[config.mk]
export PLATFORM = asap7
export DESIGN_NAME = present_sbox_serializer_flat
export DESIGN_NICKNAME = d
export VERILOG_FILES = /design/src/rtl/present_sbox_serializer_pkg.sv /design/src/rtl/present_sbox_serializer_if.sv /design/src/rtl/present_nibble_shifter.sv /design/src/rtl/present_sbox_serializer.sv /design/src/flat_wrapper.sv
export SDC_FILE = /design/constraint.sdc
export NUM_CORES = 1
export LEC_CHECK = 0
export BUFFER_PORTS_ARGS = -buffer_cell BUFx2_ASAP7_75t_R
export CORE_UTILIZATION = 50
export CORNER = BC
export DETAILED_ROUTE_END_ITERATION = 16
export PLACE_DENSITY = 0.72
export SLEW_MARGIN = 20
export SYNTH_ARGS = -nofsm -noshare
export SYNTH_HDL_FRONTEND = slang
export SYNTH_SLANG_ARGS = --single-unit
[constraint.sdc]
# times in ps, capacitances in fF
create_clock -name clk -period 230 [get_ports clk]
set_input_delay 11.5 -clock clk [delete_from_list [all_inputs] [get_ports clk]]
set_output_delay 11.5 -clock clk [all_outputs]
set_load 0.5 [all_outputs]
[src/rtl/present_sbox_serializer_pkg.sv]
// Shared types and constants for the nibble-serial PRESENT S-box controller.
package present_sbox_serializer_pkg;

    localparam int NIBBLE_W = 4;
    localparam int SHARES   = 3;

    typedef enum logic [1:0] {
        IDLE  = 2'd0,
        FEED  = 2'd1,
        DRAIN = 2'd2,
        DONE  = 2'd3
    } fsm_state_t;

endpackage

[src/rtl/present_sbox_serializer_if.sv]
// Bundle of the request/result bus and the S-box side channel of the serializer.
// The slave side is the serializer; the master side is its environment
// (state producer/consumer plus the pipelined S-box itself).
interface present_sbox_serializer_if #(
    parameter int NIBBLES = 16
);
    import present_sbox_serializer_pkg::*;

    localparam int STATE_W = NIBBLE_W * NIBBLES;

    logic                start_i;
    logic [STATE_W-1:0]  state1_i;
    logic [STATE_W-1:0]  state2_i;
    logic [STATE_W-1:0]  state3_i;
    logic [NIBBLE_W-1:0] sb_in1_o;
    logic [NIBBLE_W-1:0] sb_in2_o;
    logic [NIBBLE_W-1:0] sb_in3_o;
    logic [NIBBLE_W-1:0] sb_out1_i;
    logic [NIBBLE_W-1:0] sb_out2_i;
    logic [NIBBLE_W-1:0] sb_out3_i;
    logic [STATE_W-1:0]  state1_o;
    logic [STATE_W-1:0]  state2_o;
    logic [STATE_W-1:0]  state3_o;
    logic                busy_o;
    logic                done_o;

    modport master (
        output start_i, state1_i, state2_i, state3_i,
        output sb_out1_i, sb_out2_i, sb_out3_i,
        input  sb_in1_o, sb_in2_o, sb_in3_o,
        input  state1_o, state2_o, state3_o,
        input  busy_o, done_o
    );

    modport slave (
        input  start_i, state1_i, state2_i, state3_i,
        input  sb_out1_i, sb_out2_i, sb_out3_i,
        output sb_in1_o, sb_in2_o, sb_in3_o,
        output state1_o, state2_o, state3_o,
        output busy_o, done_o
    );

endinterface

[src/rtl/present_nibble_shifter.sv]
// One share's load/shift-right-by-4 register. The registered nibble output
// presents the least significant nibble first and is zeroed once the word is spent.
module present_nibble_shifter
    import present_sbox_serializer_pkg::*;
#(
    parameter int NIBBLES = 16
) (
    input  logic                         clk,
    input  logic                         rst_i,
    input  logic                         load,
    input  logic                         shift,
    input  logic                         clear,
    input  logic [NIBBLE_W*NIBBLES-1:0]  data,
    output logic [NIBBLE_W-1:0]          nibble
);

    logic [NIBBLE_W*NIBBLES-1:0] sr;

    // Load presents nibble 0 at once and keeps the rest; each shift presents the next one.
    always_ff @(posedge clk or negedge rst_i) begin
        if (!rst_i) begin
            sr     <= '0;
            nibble <= '0;
        end else if (load) begin
            nibble <= data[NIBBLE_W-1:0];
            sr     <= data >> NIBBLE_W;
        end else if (shift) begin
            nibble <= sr[NIBBLE_W-1:0];
            sr     <= sr >> NIBBLE_W;
        end else if (clear) begin
            nibble <= '0;
        end
    end

endmodule

[src/rtl/present_sbox_serializer.sv]
// Nibble-serial controller around a 3-share pipelined PRESENT S-box: feeds one
// nibble per share per cycle, tracks the S-box latency with a valid pipeline,
// and reassembles the substituted shares. Shares are never combined.
module present_sbox_serializer
    import present_sbox_serializer_pkg::*;
#(
    parameter int LATENCY = 3,   // must be >= 1
    parameter int NIBBLES = 16
) (
    input logic                      clk,
    input logic                      rst_i,
    present_sbox_serializer_if.slave bus
);

    localparam int               STATE_W  = NIBBLE_W * NIBBLES;
    localparam int               CNT_W    = (NIBBLES > 1) ? $clog2(NIBBLES) : 1;
    localparam logic [CNT_W-1:0] LAST_NIB = CNT_W'(NIBBLES - 1);

    fsm_state_t          state;
    logic [CNT_W-1:0]    feed_cnt;
    logic [CNT_W-1:0]    cap_cnt;
    logic                in_valid;
    logic [LATENCY-1:0]  valid_pipe;
    logic                busy_q;
    logic                done_q;

    logic [STATE_W-1:0]  state_in [SHARES];
    logic [STATE_W-1:0]  acc_q    [SHARES];
    logic [STATE_W-1:0]  acc_next [SHARES];
    logic [STATE_W-1:0]  out_q    [SHARES];
    logic [NIBBLE_W-1:0] sb_in    [SHARES];
    logic [NIBBLE_W-1:0] sb_out   [SHARES];

    logic load, shift, clear, last_feed, capture, last_capture;

    assign state_in[0] = bus.state1_i;
    assign state_in[1] = bus.state2_i;
    assign state_in[2] = bus.state3_i;
    assign sb_out[0]   = bus.sb_out1_i;
    assign sb_out[1]   = bus.sb_out2_i;
    assign sb_out[2]   = bus.sb_out3_i;

    assign bus.sb_in1_o = sb_in[0];
    assign bus.sb_in2_o = sb_in[1];
    assign bus.sb_in3_o = sb_in[2];
    assign bus.state1_o = out_q[0];
    assign bus.state2_o = out_q[1];
    assign bus.state3_o = out_q[2];
    assign bus.busy_o   = busy_q;
    assign bus.done_o   = done_q;

    assign load         = (state == IDLE) && bus.start_i;
    assign last_feed    = (state == FEED) && (feed_cnt == LAST_NIB);
    assign shift        = (state == FEED) && !last_feed;
    assign clear        = last_feed;
    assign capture      = valid_pipe[LATENCY-1];
    assign last_capture = capture && (cap_cnt == LAST_NIB);

    for (genvar s = 0; s < SHARES; s++) begin : g_share
        present_nibble_shifter #(.NIBBLES(NIBBLES)) u_shifter (
            .clk    (clk),
            .rst_i  (rst_i),
            .load   (load),
            .shift  (shift),
            .clear  (clear),
            .data   (state_in[s]),
            .nibble (sb_in[s])
        );
    end

    // Accumulator image with the nibble arriving this cycle merged in at the capture position.
    always_comb begin
        for (int s = 0; s < SHARES; s++) begin
            // NOTE: assign the full default first so every path drives acc_next and no latch appears.
            acc_next[s] = acc_q[s];
            acc_next[s][int'(cap_cnt) * NIBBLE_W +: NIBBLE_W] = sb_out[s];
        end
    end

    // Delay line marking which cycles carry a real S-box result.
    always_ff @(posedge clk or negedge rst_i) begin
        if (!rst_i) begin
            valid_pipe <= '0;
        end else begin
            valid_pipe[0] <= in_valid;
            for (int i = 1; i < LATENCY; i++) begin
                valid_pipe[i] <= valid_pipe[i-1];
            end
        end
    end

    // Collect S-box results into the internal accumulators, one nibble per valid cycle.
    always_ff @(posedge clk or negedge rst_i) begin
        if (!rst_i) begin
            cap_cnt <= '0;
            // NOTE: the accumulators are small flop banks, not RAM, so they take the async reset too.
            for (int s = 0; s < SHARES; s++) begin
                acc_q[s] <= '0;
            end
        end else if (capture) begin
            cap_cnt <= last_capture ? '0 : cap_cnt + 1'b1;
            for (int s = 0; s < SHARES; s++) begin
                acc_q[s] <= acc_next[s];
            end
        end
    end

    // Control FSM with registered busy/done/result outputs.
    always_ff @(posedge clk or negedge rst_i) begin
        if (!rst_i) begin
            // NOTE: non-blocking assignments so every flop samples the pre-edge values.
            state    <= IDLE;
            feed_cnt <= '0;
            in_valid <= 1'b0;
            busy_q   <= 1'b0;
            done_q   <= 1'b0;
            for (int s = 0; s < SHARES; s++) begin
                out_q[s] <= '0;
            end
        end else begin
            done_q <= 1'b0;
            case (state)
                IDLE: begin
                    if (bus.start_i) begin
                        state    <= FEED;
                        feed_cnt <= '0;
                        in_valid <= 1'b1;
                        busy_q   <= 1'b1;
                    end
                end
                FEED: begin
                    if (last_feed) begin
                        state    <= DRAIN;
                        in_valid <= 1'b0;
                    end else begin
                        feed_cnt <= feed_cnt + 1'b1;
                    end
                end
                DRAIN: begin
                    if (last_capture) begin
                        state  <= DONE;
                        busy_q <= 1'b0;
                        done_q <= 1'b1;
                        for (int s = 0; s < SHARES; s++) begin
                            out_q[s] <= acc_next[s];
                        end
                    end
                end
                DONE: begin
                    state <= IDLE;
                end
                default: begin
                    state <= IDLE;
                end
            endcase
        end
    end

endmodule

[src/flat_wrapper.sv]
// flat-port wrapper written by rule: the top's interface ports become plain ports
module present_sbox_serializer_flat import present_sbox_serializer_pkg::*;
#(
    parameter int LATENCY = 3,                  
    parameter int NIBBLES = 16
)
  (clk, rst_i, bus_start_i, bus_state1_i, bus_state2_i, bus_state3_i, bus_sb_out1_i, bus_sb_out2_i, bus_sb_out3_i, bus_sb_in1_o, bus_sb_in2_o, bus_sb_in3_o, bus_state1_o, bus_state2_o, bus_state3_o, bus_busy_o, bus_done_o);
  present_sbox_serializer_if #(.NIBBLES(NIBBLES)) bus_i ();
  input logic clk;
  input logic rst_i;
  input wire logic [$bits(bus_i.start_i)-1:0] bus_start_i;
  input wire logic [$bits(bus_i.state1_i)-1:0] bus_state1_i;
  input wire logic [$bits(bus_i.state2_i)-1:0] bus_state2_i;
  input wire logic [$bits(bus_i.state3_i)-1:0] bus_state3_i;
  input wire logic [$bits(bus_i.sb_out1_i)-1:0] bus_sb_out1_i;
  input wire logic [$bits(bus_i.sb_out2_i)-1:0] bus_sb_out2_i;
  input wire logic [$bits(bus_i.sb_out3_i)-1:0] bus_sb_out3_i;
  output wire logic [$bits(bus_i.sb_in1_o)-1:0] bus_sb_in1_o;
  output wire logic [$bits(bus_i.sb_in2_o)-1:0] bus_sb_in2_o;
  output wire logic [$bits(bus_i.sb_in3_o)-1:0] bus_sb_in3_o;
  output wire logic [$bits(bus_i.state1_o)-1:0] bus_state1_o;
  output wire logic [$bits(bus_i.state2_o)-1:0] bus_state2_o;
  output wire logic [$bits(bus_i.state3_o)-1:0] bus_state3_o;
  output wire logic [$bits(bus_i.busy_o)-1:0] bus_busy_o;
  output wire logic [$bits(bus_i.done_o)-1:0] bus_done_o;
  assign bus_i.start_i = bus_start_i;
  assign bus_i.state1_i = bus_state1_i;
  assign bus_i.state2_i = bus_state2_i;
  assign bus_i.state3_i = bus_state3_i;
  assign bus_i.sb_out1_i = bus_sb_out1_i;
  assign bus_i.sb_out2_i = bus_sb_out2_i;
  assign bus_i.sb_out3_i = bus_sb_out3_i;
  assign bus_sb_in1_o = bus_i.sb_in1_o;
  assign bus_sb_in2_o = bus_i.sb_in2_o;
  assign bus_sb_in3_o = bus_i.sb_in3_o;
  assign bus_state1_o = bus_i.state1_o;
  assign bus_state2_o = bus_i.state2_o;
  assign bus_state3_o = bus_i.state3_o;
  assign bus_busy_o = bus_i.busy_o;
  assign bus_done_o = bus_i.done_o;
  present_sbox_serializer #(.LATENCY(LATENCY), .NIBBLES(NIBBLES)) u_core (.clk(clk), .rst_i(rst_i), .bus(bus_i));
endmodule
# ---- Yosys cells after proc, flatten, opt, wreduce, memory -nomap -nowiden
# Index checks and enable logic that the tools add are counted.
dict set report totals {
  ff_bits 604
  inputBits 207
  wordCells 81
}
dict set report op_classes {
  eq_ne 9
  n_shift 4
  mux 31
  add_sub_neg 3
  reduce_logical 15
}
# operator n
set op_table {}
lappend op_table {{$mux 64} 6}
lappend op_table {{$bwmux 64} 3}
lappend op_table {{$shiftx 4x33->64} 3}
lappend op_table {{$shift 4x33->64 const A} 1}
lappend op_table {{$mux 4} 10}
lappend op_table {{$neg 6->33} 1}
lappend op_table {{$reduce_and 3->1} 4}
lappend op_table {{$add 4x1->4 const B} 2}
lappend op_table {{$eq 4x4->1 const B} 2}
lappend op_table {{$pmux 2 s4} 1}
lappend op_table {{$pmux 4 s2} 1}
lappend op_table {{$mux 2} 3}
lappend op_table {{$reduce_bool 2->1} 3}
lappend op_table {{$mux 1} 5}
lappend op_table {{$eq 2x2->1 const B} 2}
lappend op_table {{$logic_and 1x1->1} 4}
lappend op_table {{$ne 2x1->1 const B} 2}
lappend op_table {{$ne 2x2->1 const B} 2}
lappend op_table {{$pmux 1 s2} 2}
lappend op_table {{$reduce_bool 3->1} 1}
lappend op_table {{$eq 2x1->1 const B} 1}
lappend op_table {{$logic_not 2->1} 1}
lappend op_table {{$reduce_and 2->1} 1}
lappend op_table {{$logic_not 1->1} 1}

# ---- Depth between registers and ports, before layout
# Gate-level depths: netlist of the first run.
dict set report depth {
  depth_word 6
  depth_mapped 10
  depth_no_buf 5
}

# ---- Cells and area by module
# A second synthesis of the first run with hierarchy kept.
dict set report unflattened {
  cells_unflattened 2842
  area_unflattened_um2 423.170
}
# module cells_per_inst area_each_um2 n_inst
set by_module_without_submodules {}
lappend by_module_without_submodules {present_sbox_serializer 1819 277.691 1}
lappend by_module_without_submodules {present_nibble_shifter 341 48.493 3}

# ---- Least setup slack after synthesis of the first run
# No wires, ideal clock.
dict set report synth_path {
  kind {register to register}
  startpoint {register u_core.cap_cnt[2]}
  endpoint {register u_core.acc_q[104] (netlist name)}
  t_arrival_ps 206.5
  setup_ps 14.7
  period_less_slack_ps 221.2
  path_stages_with_launch 9
  setup_slack_ps 8.8
  cell_sequence {DFFASRHQNx1 > BUFx2 > INVx1 > BUFx2 > OR5x1 > BUFx2 > BUFx2 > NAND2x1 > OA21x2}
}
dict set report synth_between {
  elab_chain_len 3
  elab_cells_between_ends 4
}
# element line_no
set synth_lines {}
lappend synth_lines {{start, declared} present_sbox_serializer.sv:21} ;# logic [CNT_W-1:0] cap_cnt;
lappend synth_lines {{start signal, assigned} present_sbox_serializer.sv:101} ;# cap_cnt <= last_capture ? '0 : cap_cnt + 1'b1;
lappend synth_lines {{$neg 6->33 (*)} present_sbox_serializer.sv:76} ;# acc_next[s][int'(cap_cnt) * NIBBLE_W +: NIBBLE_W] = sb_out[s];
lappend synth_lines {{$shiftx 4x33->64 / $shift 4x33->64 (equally long branches)} present_sbox_serializer.sv:76}
lappend synth_lines {{$bwmux 64 (*)} present_sbox_serializer.sv:76}
lappend synth_lines {{end signal, assigned by index} present_sbox_serializer.sv:103} ;# acc_q[s] <= acc_next[s];
lappend synth_lines {{end, declared} present_sbox_serializer.sv:28} ;# logic [STATE_W-1:0] acc_q [SHARES];
# Mark *: on every way between the ends. The rest lies on a longest branch, timed or not.
# A chain may end at the register's enable or synchronous reset.

# ---- Final worst setup path of the first run
dict set report layout_path {
  startpoint {register u_core.cap_cnt[0]}
  endpoint {register u_core.out_q, in the netlist u_core.bus.state3_o[60]}
}
dict set report layout_between {
  elab_chain_len 3
  elab_cells_between_ends 7
}
# element line_no
set layout_lines {}
lappend layout_lines {{$neg 6->33 / $eq 4x4->1 (equally long branches)} {present_sbox_serializer.sv:76, present_sbox_serializer.sv:57}}
lappend layout_lines {{$shiftx 4x33->64, or another cell as far along} present_sbox_serializer.sv:76}
lappend layout_lines {{$bwmux 64 / $reduce_and 2->1 (equally long branches)} --}
lappend layout_lines {{end signal, assigned by index} present_sbox_serializer.sv:145} ;# out_q[s] <= acc_next[s];
lappend layout_lines {{end, declared} present_sbox_serializer.sv:30} ;# logic [STATE_W-1:0] out_q [SHARES];
# Parallel ways exist; a longest one is shown, timed or not.

==> flow_metrics.tcl, run 1 <==
set metrics [dict create \
    violations "hold timing, setup timing" \
    finalCritPeriodShare_pct 103.7 \
    arrival_ps 308 \
    power_frac_comb_pct 41.7 \
    core_um2 808.3 \
    synth_common_cells "DFFASRHQNx1 (580), INVx1 (411), BUFx2 (244), NOR2x1 (217), OA211x2 (178)" \
    worstSetupPathType "reg -> reg" \
    fin_total_pwr_mw 16.60 \
    critPathMaxFanout 51 \
    drc 0 \
    clkPwrFrac_pct 16.5 \
    h-tree-depth 1 \
    seq_area_frac_synth_pct 53.90 \
    cp_cell_sequence "OR5x1, OR3x4, BUFx12f, BUFx6f, AO21x2" \
    clkSlewWorstSetupHoldPaths_ps 17 \
    slew_headroom_pct 36.64 \
    grt_overflow_total 0 \
    fin_tns_setup_ps -87.45 \
    tightest_slew_ps 202.8 \
    hold_path.class "in -> async" \
    grt_start_max_net_pins 88 \
    power_density_nw_per_um2 29980 \
    period_needed_ps 238.5 \
    rsz0062_at_grt "true" \
    cpMaxStageDelayCell "DFFASRHQNx1" \
    m3_length_mm 6.742 \
    clk_latency_ps 81 \
    finalSetupViolCount 30 \
    hold_viol 3 \
    critical_path.endpoint_type "flip-flop" \
    dr_wl_m4_mm 2.064 \
    ys_ff_latch 580 \
    rows 105 \
    clock_path_buffers 3 \
    hold_ws_ps -5.460 \
    cts_sinks 580 \
    yosysMostFrequentCell "DFFASRHQNx1" \
    max_freq_ghz 4.193 \
    max_stage_delay_ps 47 \
    vias 37160 \
    reg2regPathDepth 5 \
    synthArstFlopShare_pct 100.0 \
    power.leakage_nw 292.9 \
    ir_drop_uv 14570 \
    cts_buffers 30 \
    ios 413 \
    required_ps 299 \
    dieArea_um2 934.0 \
    cts_tree "done" \
    track_usage_pct 15.02 \
    p_sw_mw 6.186 \
    first_global_vias 31430 \
    seqPwrFrac_pct 41.8 \
    ys_warn_count 1 \
    dpl.hpwl_mm 7.209 \
    vias_per_cell 7.674 \
    postLayoutCellArea_um2 553.6 \
    p_int_mw 10.41 \
    reg2reg_slack_ps -8 \
    instances_no_fill 4842 \
    drtIter0Drc 1322 \
    wirelength_mm 13.39 \
    status "finished, violations left" \
    die_h_um 30.56 \
    maxSlewViolCount 0 \
    wl_per_cell_um 2.765 \
    syn_avg_cell_area_um2 0.1542 \
    io_buffers 412 \
    synth_top_area_share_pct 53.90 \
    synth_cells 2645 \
    syn_area_um2 407.9 \
    nets 4768 \
    fin_skew_ps 10.01 \
    antenna_cells 0 \
    start_kind "flip-flop" \
    yosysTopAreaCell "DFFASRHQNx1" \
    dr.pass1.iters 6 \
    start_util_pct 50.46 \
    clockRootBuffer "BUFx8" \
    dp.cells 3738 \
    place_area_um2 464.0 \
    fillerInstances 3541 \
    drive_gt1_share_pct 43.15 \
    timing.rr.end "u_core.bus.state3_o[60]$_DFFE_PN0P_" \
    gp_congestion 0.5995 \
    synthDistinctLibCells 33 \
    setup_ws_ps -8.496 \
    synthToLayoutAreaGrowth_pct 35.71 \
    synth_area_leaders "DFFASRHQNx1 (54%), AO221x1 (6.0%), OA211x2 (5.1%)" \
    grt_pass1_wl_mm 17.86 \
    drv_cap 0 \
    wl_m2_mm 3.677 \
    cp-startpoint "u_core.cap_cnt[0]$_DFFE_PN0P_" \
    p_sw_share_pct 37.27 \
    die_w_um 30.56 \
    ys.flop_type "DFFASRHQNx1" \
    route.antenna.remaining_nets 0 \
    rr_startpoint "u_core.cap_cnt[0]$_DFFE_PN0P_" \
]
cell families after synthesis:
family                    Yosys count  synth area share (%)
xor gates and xnor gates            2               0.07864
other                               1               0.01072
and+or+nand+nor                   613                 13.95
AOI/OAI and AO/OA                 759                 22.39
DFF                               580                 53.90
buffers and inverters             690                 9.669
power by group through the flow:
stage | Combinational, mW | Clock, mW | Sequential, mW
5_1_grt | 7.10 | 2.83 | 6.99
6_report | 6.92 | 2.74 | 6.94
3_3_place_gp | 5.95 | 0 | 6.91
2_1_floorplan | 5.08 | 0 | 6.77
4_1_cts | 6.44 | 2.74 | 6.85
3_5_place_dp | 6.04 | 0 | 6.93
cell type report:
class	count	area, um2	share of cell area (%)
Clock inverter	8	0.5978	0.1080
Clock buffer	42	11.30	2.041
Tie cell	580	25.37	4.583
Inverter	412	18.09	3.269
Timing Repair Buffer	1583	121.7	21.99
Multi-Input combinational cell	1374	148.9	26.90
Sequential cell	580	219.9	39.72
Tap cell	263	7.669	1.385
worst max path at each step:
| stage | endpoint | slack [ps] | cells past startpoint |
|---|---|---|---|
| floorplan | u_core.acc_q[104]$_DFFE_PN0P_ | 9 | 8 |
| global placement | u_core.bus.state2_o[63]$_DFFE_PN0P_ | 10 | 5 |
| detailed placement | u_core.bus.state2_o[63]$_DFFE_PN0P_ | 11 | 5 |
| CTS | u_core.bus.state3_o[60]$_DFFE_PN0P_ | 4 | 5 |
| global route | u_core.bus.state3_o[20]$_DFFE_PN0P_ | -4 | 5 |
| finish | u_core.bus.state3_o[60]$_DFFE_PN0P_ | -8 | 5 |
registers in the layout, summed over array words and instances, names as in the netlist:
signal / count
u_core.bus.state1_o: 64
u_core.bus.state2_o: 64
u_core.bus.busy_o: 1
u_core.in_valid: 1
u_core.cap_cnt: 4
u_core.valid_pipe: 3
u_core.g_share.u_shifter.sr: 180
u_core.feed_cnt: 4
u_core.bus.done_o: 1
u_core.state: 2
u_core.g_share.u_shifter.nibble: 12
u_core.acc_q: 180
u_core.bus.state3_o: 64
repair_timing:
action	4_1_cts	5_1_grt
hold buffers	759	283
endpoints found under the hold margin	980	103
resized for setup	0	15
setup buffers	0	11
setup endpoints to repair	0	104
cells in the final DEF, fill, tap and decap left out, types with 49 or more instances in the layout:
cell type	synthesis	routed
OA211x2	178	178
BUFx6f	2	53
OAI21x1	49	49
OR4x1	101	101
AOI21x1	177	177
NAND2x1	170	170
OR5x1	52	52
AO221x1	167	167
BUFx2	244	1457
INVx1	411	409
DFFASRHQNx1	580	580
NOR2x1	217	216
TIEHIx1	1	580
BUFx3	20	69
OA21x2	114	114
metrics by stage:
| stage | hold WS, ps | setup WS, ps | util [%] |
|---|---|---|---|
| after detailed placement | 16.11 | 11.48 | 57.41 |
| after CTS | -34.70 | 3.747 | 65.73 |
| after floorplan | -5.404 | 8.794 | - |
| after global routing | 0.5300 | -4.128 | 68.48 |
| final | -5.460 | -8.496 | 68.48 |
| after global placement | 17.64 | 9.734 | 57.41 |
layer usage:
metal | track usage (%) | part of all wire [%]
M7 | 0.04763 | 0.045
M6 | 0 | 0.052
M5 | 4.020 | 6.6
M4 | 4.322 | 15
M3 | 31.81 | 50
M2 | 33.50 | 27
worst max-delay path: cells and delay by family (launching register included):
family / cells / cell delay [ps]
AND/OR/NAND/NOR: 2 / 71
flip-flops: 1 / 47
buffers and inverters: 2 / 39
AO/OA/AOI/OAI: 1 / 36
Power figures use the tool's default switching activity.
==> run 2: changes to the inputs <==
--- a/config.mk
+++ b/config.mk
@@ -5,11 +5,12 @@
 export SDC_FILE = /design/constraint.sdc
 export NUM_CORES = 1
 export LEC_CHECK = 0
+export ABC_CLOCK_PERIOD_IN_PS = 230
 export BUFFER_PORTS_ARGS = -buffer_cell BUFx2_ASAP7_75t_R
 export CORE_UTILIZATION = 50
 export CORNER = BC
 export DETAILED_ROUTE_END_ITERATION = 16
-export PLACE_DENSITY = 0.72
+export PLACE_DENSITY = 0.75
 export SLEW_MARGIN = 20
 export SYNTH_ARGS = -nofsm -noshare
 export SYNTH_HDL_FRONTEND = slang
==> run 2 against run 1 <==
Compared with the run above: register-to-register slack is essentially flat; count of clock-buffer cells in the layout grew 4; first-iteration DRC count grew 20%; setup slack gained 0.64 ps; final area grew 0.52%; the run ends with setup timing unresolved; critical endpoint is now u_core.g_share[1].u_shifter.sr[55]$_DFFE_PN0P_; global-route usage grew 0.29 points; clock skew grew 0.18 ps; sequential power is essentially flat.
==> flow_metrics.tcl, run 2 (synthesis results as in run 1) <==
set metrics [dict create \
    clock_path_buffers 3 \
    violations "setup timing" \
    status "finished, violations left" \
    max_freq_ghz 4.204 \
    vias 37770 \
    fin_skew_ps 10.20 \
    cts_sinks 580 \
    reg2reg_slack_ps -8 \
    wirelength_mm 14.11 \
    die_w_um 30.56 \
    worstSetupPathType "reg -> reg" \
    vias_per_cell 7.764 \
    rr_startpoint "u_core.state[0]$_DFFE_PN0P_" \
    hold_path.class "in -> reg" \
    max_stage_delay_ps 50 \
    io_buffers 412 \
    period_needed_ps 237.9 \
    start_kind "flip-flop" \
    cp_cell_sequence "AND3x4, BUFx24, OR3x1, OA211x2, BUFx2" \
    track_usage_pct 15.31 \
    arrival_ps 312 \
    drc 0 \
    hold_viol 0 \
    largestRegisters "u_core.acc_q: 180 flops, u_core.g_share.u_shifter.sr: 180 flops" \
    fin_tns_setup_ps -16.81 \
    antenna_cells 0 \
    clockRootBuffer "BUFx8" \
    top_usage_layer "M2" \
    clkSlewWorstSetupHoldPaths_ps 22 \
    gr-usage-m4_pct 3.787 \
    dr_wl_m4_mm 2.097 \
    ios 413 \
    grt_util_m2_pct 34.57 \
    rows 105 \
    route.antenna.remaining_nets 0 \
    crit_buf_inv 2 \
    wl_per_cell_um 2.901 \
    timing.rr.end "u_core.g_share[1].u_shifter.sr[55]$_DFFE_PN0P_" \
    setup_ws_ps -7.857 \
    holdPathStages 7 \
    reg2regPathDepth 5 \
    grt_start_max_net_pins 195 \
    finalSetupViolCount 5 \
    power_density_nw_per_um2 30730 \
    h-tree-depth 1 \
    start_util_pct 50.46 \
    wl_m2_mm 3.764 \
    critPathMaxFanout 194 \
    grt_use_m3_pct 31.95 \
    hold_ws_ps 0.9474 \
    layout_commonest_cell "BUFx2" \
    critical_path.endpoint_type "flip-flop" \
    dieArea_um2 934.0 \
    fillerInstances 3494 \
    required_ps 304 \
    first_global_vias 30890 \
    cpLargestDelayFamily "simple AND/OR/NAND/NOR gates" \
    hold-path-endpoint "u_core.g_share[2].u_shifter.sr[45]$_DFFE_PN0P_" \
    finalCritPeriodShare_pct 103.4 \
    gp_congestion 0.5837 \
    hp-start "bus_state3_i[49]" \
    power.leakage_nw 295.3 \
    grt_overflow_total 0 \
    dr.pass1.iters 5 \
    m3_length_mm 7.052 \
    dpl.hpwl_mm 6.859 \
    ir_drop_uv 14660 \
    drtIter0Drc 1582 \
    die_h_um 30.56 \
    cts_tree "done" \
    final_cell_mix "BUFx2 (1,476), DFFASRHQNx1 (580), TIEHIx1 (580)" \
    clk_latency_ps 86 \
    cts_buffers 30 \
    maxSlewViolCount 0 \
    drv_cap 0 \
    nets 4787 \
    synthToLayoutAreaGrowth_pct 36.41 \
    slew_headroom_pct 36.83 \
    core_um2 808.3 \
    grt_pass1_wl_mm 18.05 \
    tightest_slew_ps 202.1 \
    drive_gt1_share_pct 43.39 \
    cpMaxStageDelayCell "DFFASRHQNx1" \
]
==> run 2: cell types whose count changed in the layout (fill, tap and decap cells not counted), sizes merged <==
cell	delta
BUF	+23
CKINVDC	+1
INV	-1
==> run 2: power breakdown <==
| group | switching [mW] | internal [mW] |
|---|---|---|
| Clock | 1.38 | 1.54 |
| Sequential | 1.18 | 5.78 |
| Combinational | 3.81 | 3.42 |
| Total | 6.37 | 10.7 |
==> run 2: worst min-delay path, cell delays in order <==
cell and delay [ps]:
BUFx2 11, BUFx2 12, BUFx2 12, BUFx2 12, BUFx2 12, AO221x1 16, BUFx2 13
==> run 2: metal layers <==
metal	up-vias	part of all wire (%)
M1	12310	-
M4	903	15
M7	-	0.40
M3	4663	50
M6	26	0.028
M5	24	8.1
M2	19840	27
==> run 2: worst max path at each step <==
stage                                         from                                                end  cells past startpoint
finish                 u_core.state[0]$_DFFE_PN0P_     u_core.g_share[1].u_shifter.sr[55]$_DFFE_PN0P_                      5
global route        u_core.feed_cnt[3]$_DFFE_PN0P_  u_core.g_share[0].u_shifter.nibble[3]$_DFFE_PN0P_                      5
CTS                  u_core.cap_cnt[0]$_DFFE_PN0P_                 u_core.bus.state1_o[4]$_DFFE_PN0P_                      6
detailed placement   u_core.cap_cnt[0]$_DFFE_PN0P_                 u_core.bus.state1_o[5]$_DFFE_PN0P_                      6
global placement     u_core.cap_cnt[0]$_DFFE_PN0P_                 u_core.bus.state1_o[7]$_DFFE_PN0P_                      6
floorplan            u_core.cap_cnt[2]$_DFFE_PN0P_                      u_core.acc_q[104]$_DFFE_PN0P_                      8
==> run 2: per-stage QoR <==
stage / cells / setup WS [ps] / utilization (%) / cell area (um2) / power, mW
after floorplan: 3224 / 8.794 / - / 433.2 / 11.85
after global placement: 3744 / 10.45 / 57.49 / 464.7 / 12.92
after detailed placement: 3744 / 7.655 / 57.49 / 464.7 / 12.99
after CTS: 4558 / 1.016 / 65.98 / 533.4 / 16.38
after global routing: 4865 / -4.797 / 68.84 / 556.4 / 17.41
final: 4865 / -7.857 / 68.84 / 556.4 / 17.10
==> run 2: timing repair <==
action / in CTS / in global routing
setup buffers: 0 / 1
endpoints found under the setup margin: 0 / 136
hold buffers: 760 / 304
endpoints found under the hold margin: 973 / 127
resized for setup: 0 / 13
==> run 2: area by class of cell <==
class | instances | area (um2) | area share, %
inverter | 412 | 18.09 | 3.252
timing repair buffer | 1602 | 123.3 | 22.16
multi-input combinational | 1374 | 148.8 | 26.75
tie | 580 | 25.37 | 4.559
clock buffer | 46 | 12.32 | 2.214
sequential | 580 | 219.9 | 39.51
tap | 263 | 7.669 | 1.378
clock inverter | 8 | 0.9477 | 0.1703
==> run 3: changes to the inputs <==
--- a/config.mk
+++ b/config.mk
@@ -5,10 +5,12 @@
 export SDC_FILE = /design/constraint.sdc
 export NUM_CORES = 1
 export LEC_CHECK = 0
+export ABC_AREA = 1
 export ABC_CLOCK_PERIOD_IN_PS = 230
 export BUFFER_PORTS_ARGS = -buffer_cell BUFx2_ASAP7_75t_R
 export CORE_UTILIZATION = 50
 export CORNER = BC
+export CTS_CLUSTER_DIAMETER = 8
 export DETAILED_ROUTE_END_ITERATION = 16
 export PLACE_DENSITY = 0.75
 export SLEW_MARGIN = 20
==> run 3 against run 2 <==
Compared with the run above: sequential power is 56% lower; the run still ends with setup timing unresolved; worst hold slack improved by 2.3 ps; final area increased by 8.6%; clock skew is 0.17 ps lower; highest routed layer unchanged; cell count grew 8.7%; non-clock buffer count down 159.
==> flow_metrics.tcl, run 3 <==
set metrics [dict create \
    status "finished, violations left" \
    violations "setup timing" \
    seqPwrFrac_pct 40.1 \
    start_kind "flip-flop" \
    dr.pass1.iters 4 \
    power_frac_comb_pct 9.2 \
    finalSetupViolCount 3 \
    largest_register_ffs 192 \
    p_sw_share_pct 30.05 \
    power_density_nw_per_um2 12550 \
    grt_pass1_wl_mm 19.04 \
    synth_top_area_share_pct 49.80 \
    seq_area_frac_synth_pct 49.80 \
    ir_drop_uv 7639 \
    gp_congestion 0.5691 \
    vias 36830 \
    drc 0 \
    h-tree-depth 2 \
    ys_warn_count 1 \
    syn_avg_cell_area_um2 0.1452 \
    dpl.hpwl_mm 7.359 \
    reg2regPathDepth 9 \
    critPathMaxFanout 34 \
    clock_path_buffers 3 \
    fin_util_pct 67.87 \
    finalCritPeriodShare_pct 101.2 \
    hold_viol 0 \
    p_int_mw 5.302 \
    synth_comb_area_leader "compound AO/OA/AOI/OAI gates" \
    cpLargestDelayFamily "buffers and inverters" \
    worstSetupPathType "reg -> reg" \
    slew_headroom_pct 33.15 \
    rr_startpoint "u_core.state[0]$_DFFE_PN0P_" \
    ios 413 \
    synth_cells 3104 \
    core_um2 890.1 \
    cts_sinks 592 \
    io_buffers 412 \
    fillerInstances 3856 \
    cp_common_cell "BUFx2" \
    layout_commonest_cell "BUFx2" \
    cts_tree "done" \
    wl_per_cell_um 2.417 \
    power.leakage_nw 367.2 \
    synth_compound_area_share_pct 23.78 \
    tightest_slew_ps 213.9 \
    rows 110 \
    regArea_um2 224.4 \
    ys.flop_type "DFFASRHQNx1" \
    nets 5183 \
    setup_ws_ps -2.690 \
    crit_buf_inv 5 \
    start_util_pct 50.63 \
    hold_path.class "in -> reg" \
    cpMaxStageDelayCell "DFFASRHQNx1" \
    synth_adder_area_share_pct 0 \
    maxSlewViolCount 0 \
    fin_total_pwr_mw 7.580 \
    drive_gt1_share_pct 35.59 \
    synthArstFlopShare_pct 100.0 \
    hp-start "bus_state2_i[39]" \
    clkPwrFrac_pct 50.7 \
    regMostFlops "u_core.acc_q" \
    drtIter0Drc 817 \
    reg2reg_slack_ps -3 \
    clkSlewWorstSetupHoldPaths_ps 19 \
    timing.rr.end "u_core.g_share[1].u_shifter.sr[50]$_DFFE_PN0P_" \
    synth_xor_area_share_pct 0.1423 \
    max_stage_delay_ps 49 \
    yosysMostFrequentCell "DFFASRHQNx1" \
    vias_per_cell 6.964 \
    grt_start_max_net_pins 78 \
    synth_common_cells "DFFASRHQNx1 (592), NAND2x1 (552), OAI21x1 (508), INVx1 (418), AOI21x1 (230)" \
    multi_input_area_um2 192.2 \
    max_freq_ghz 4.298 \
    wirelength_mm 12.79 \
    synthToLayoutAreaGrowth_pct 34.05 \
    die_h_um 32.02 \
    synthDistinctLibCells 24 \
    ys_ff_latch 592 \
    die_w_um 32.02 \
    largestRegisters "u_core.acc_q: 192 flops, u_core.g_share.u_shifter.sr: 180 flops" \
    period_needed_ps 232.7 \
    route.antenna.remaining_nets 0 \
    syn_area_um2 450.7 \
    final_cell_mix "BUFx2 (1,297), DFFASRHQNx1 (592), TIEHIx1 (592)" \
    arrival_ps 306 \
    track_usage_pct 14.53 \
    p_sw_mw 2.278 \
    yosysTopAreaCell "DFFASRHQNx1" \
    critical_path.endpoint_type "flip-flop" \
    fin_skew_ps 10.03 \
    cp_cell_sequence "AND3x4, BUFx3, BUFx12f, NAND2x1, BUFx2, OAI21x1, BUFx2, AO21x1, BUFx2" \
    synthSimpleGateAreaFrac_pct 18.60 \
    synth_area_leaders "DFFASRHQNx1 (50%), OAI21x1 (13%), NAND2x1 (11%)" \
    dieArea_um2 1025 \
    first_global_vias 33580 \
    hold-path-endpoint "u_core.g_share[1].u_shifter.sr[35]$_DFFE_PN0P_" \
    holdPathStages 8 \
    grt_overflow_total 0 \
    clk_latency_ps 78 \
    required_ps 303 \
    clockRootBuffer "BUFx8" \
    drv_cap 0 \
    antenna_cells 0 \
    cts_buffers 45 \
]
run 3: area by class of cell:
cell class	instances	share of cell area, %
tap	276	1.332
multi-input combinational	1882	31.82
clock inverter	33	1.371
timing repair buffer	1443	18.50
inverter	420	3.063
sequential	592	37.15
clock buffer	51	2.483
tie	592	4.286
run 3: power groups by stage:
stage	clock (mW)	combinational, mW	sequential (mW)
floorplan	0	0.281	3.11
global placement	0	0.498	3.11
detailed placement	0	0.501	3.11
CTS	3.82	0.671	3.04
global route	3.96	0.727	3.04
finish	3.84	0.698	3.04
run 3: per-stage QoR:
stage          setup TNS [ps]  instance area, um2  setup slack (ps)  std cells  hold slack [ps]
5_1_grt                -12.37               604.1            -5.547       5289          0.06117
3_5_place_dp                0               514.8             18.11       4315            14.64
2_1_floorplan               0               476.5             21.20       3695           -5.404
6_report               -5.544               604.1            -2.690       5289            3.229
3_3_place_gp                0               514.8             19.11       4315            13.50
4_1_cts                     0               602.4             3.108       5281           -13.03
run 3: worst min-delay path: cells and delay by family:
kind                   cells  cell delay (ps)
buffers and inverters      5               61
AND/OR/NAND/NOR            1                8
AO/OA/AOI/OAI              2               18
run 3: how the worst max path moves through the flow:
stage / slack, ps / from / cells past startpoint / to
after floorplan: 21 / u_core.feed_cnt[0]$_DFFE_PN0P_ / 8 / u_core.g_share[1].u_shifter.sr[37]$_DFFE_PN0P_
after global routing: -6 / u_core.state[0]$_DFFE_PN0P_ / 9 / u_core.g_share[1].u_shifter.sr[50]$_DFFE_PN0P_
after detailed placement: 18 / u_core.cap_cnt[1]$_DFFE_PN0P_ / 7 / u_core.acc_q[132]$_DFFE_PN0P_
after CTS: 3 / u_core.state[0]$_DFFE_PN0P_ / 8 / u_core.g_share[0].u_shifter.sr[39]$_DFFE_PN0P_
after global placement: 19 / u_core.cap_cnt[3]$_DFFE_PN0P_ / 8 / u_core.bus.state3_o[3]$_DFFE_PN0P_
final: -3 / u_core.state[0]$_DFFE_PN0P_ / 9 / u_core.g_share[1].u_shifter.sr[50]$_DFFE_PN0P_
run 3: logic make-up (layout without fill, tap and decap cells):
kind of cell	count (synthesis)	count (layout)
compound gates	963	963
simple gates	915	915
buf+inv	629	1947
flops	592	592
xor+xnor	4	4
other cells	1	592
run 3: metal layers:
metal / wire (um) / GRT usage, %
M2: 3855 / 31.89
M3: 6585 / 30.79
M4: 1745 / 4.203
M5: 581 / 4.199
M6: 5 / 0.01203
M7: 13 / 0.1349
run 3: what timing repair did:
| item | CTS | global route |
|---|---|---|
| hold endpoints to repair | 677 | 3 |
| setup buffers | 0 | 5 |
| setup endpoints to repair | 0 | 81 |
| gates resized for setup | 0 | 20 |
| hold buffers | 882 | 3 |
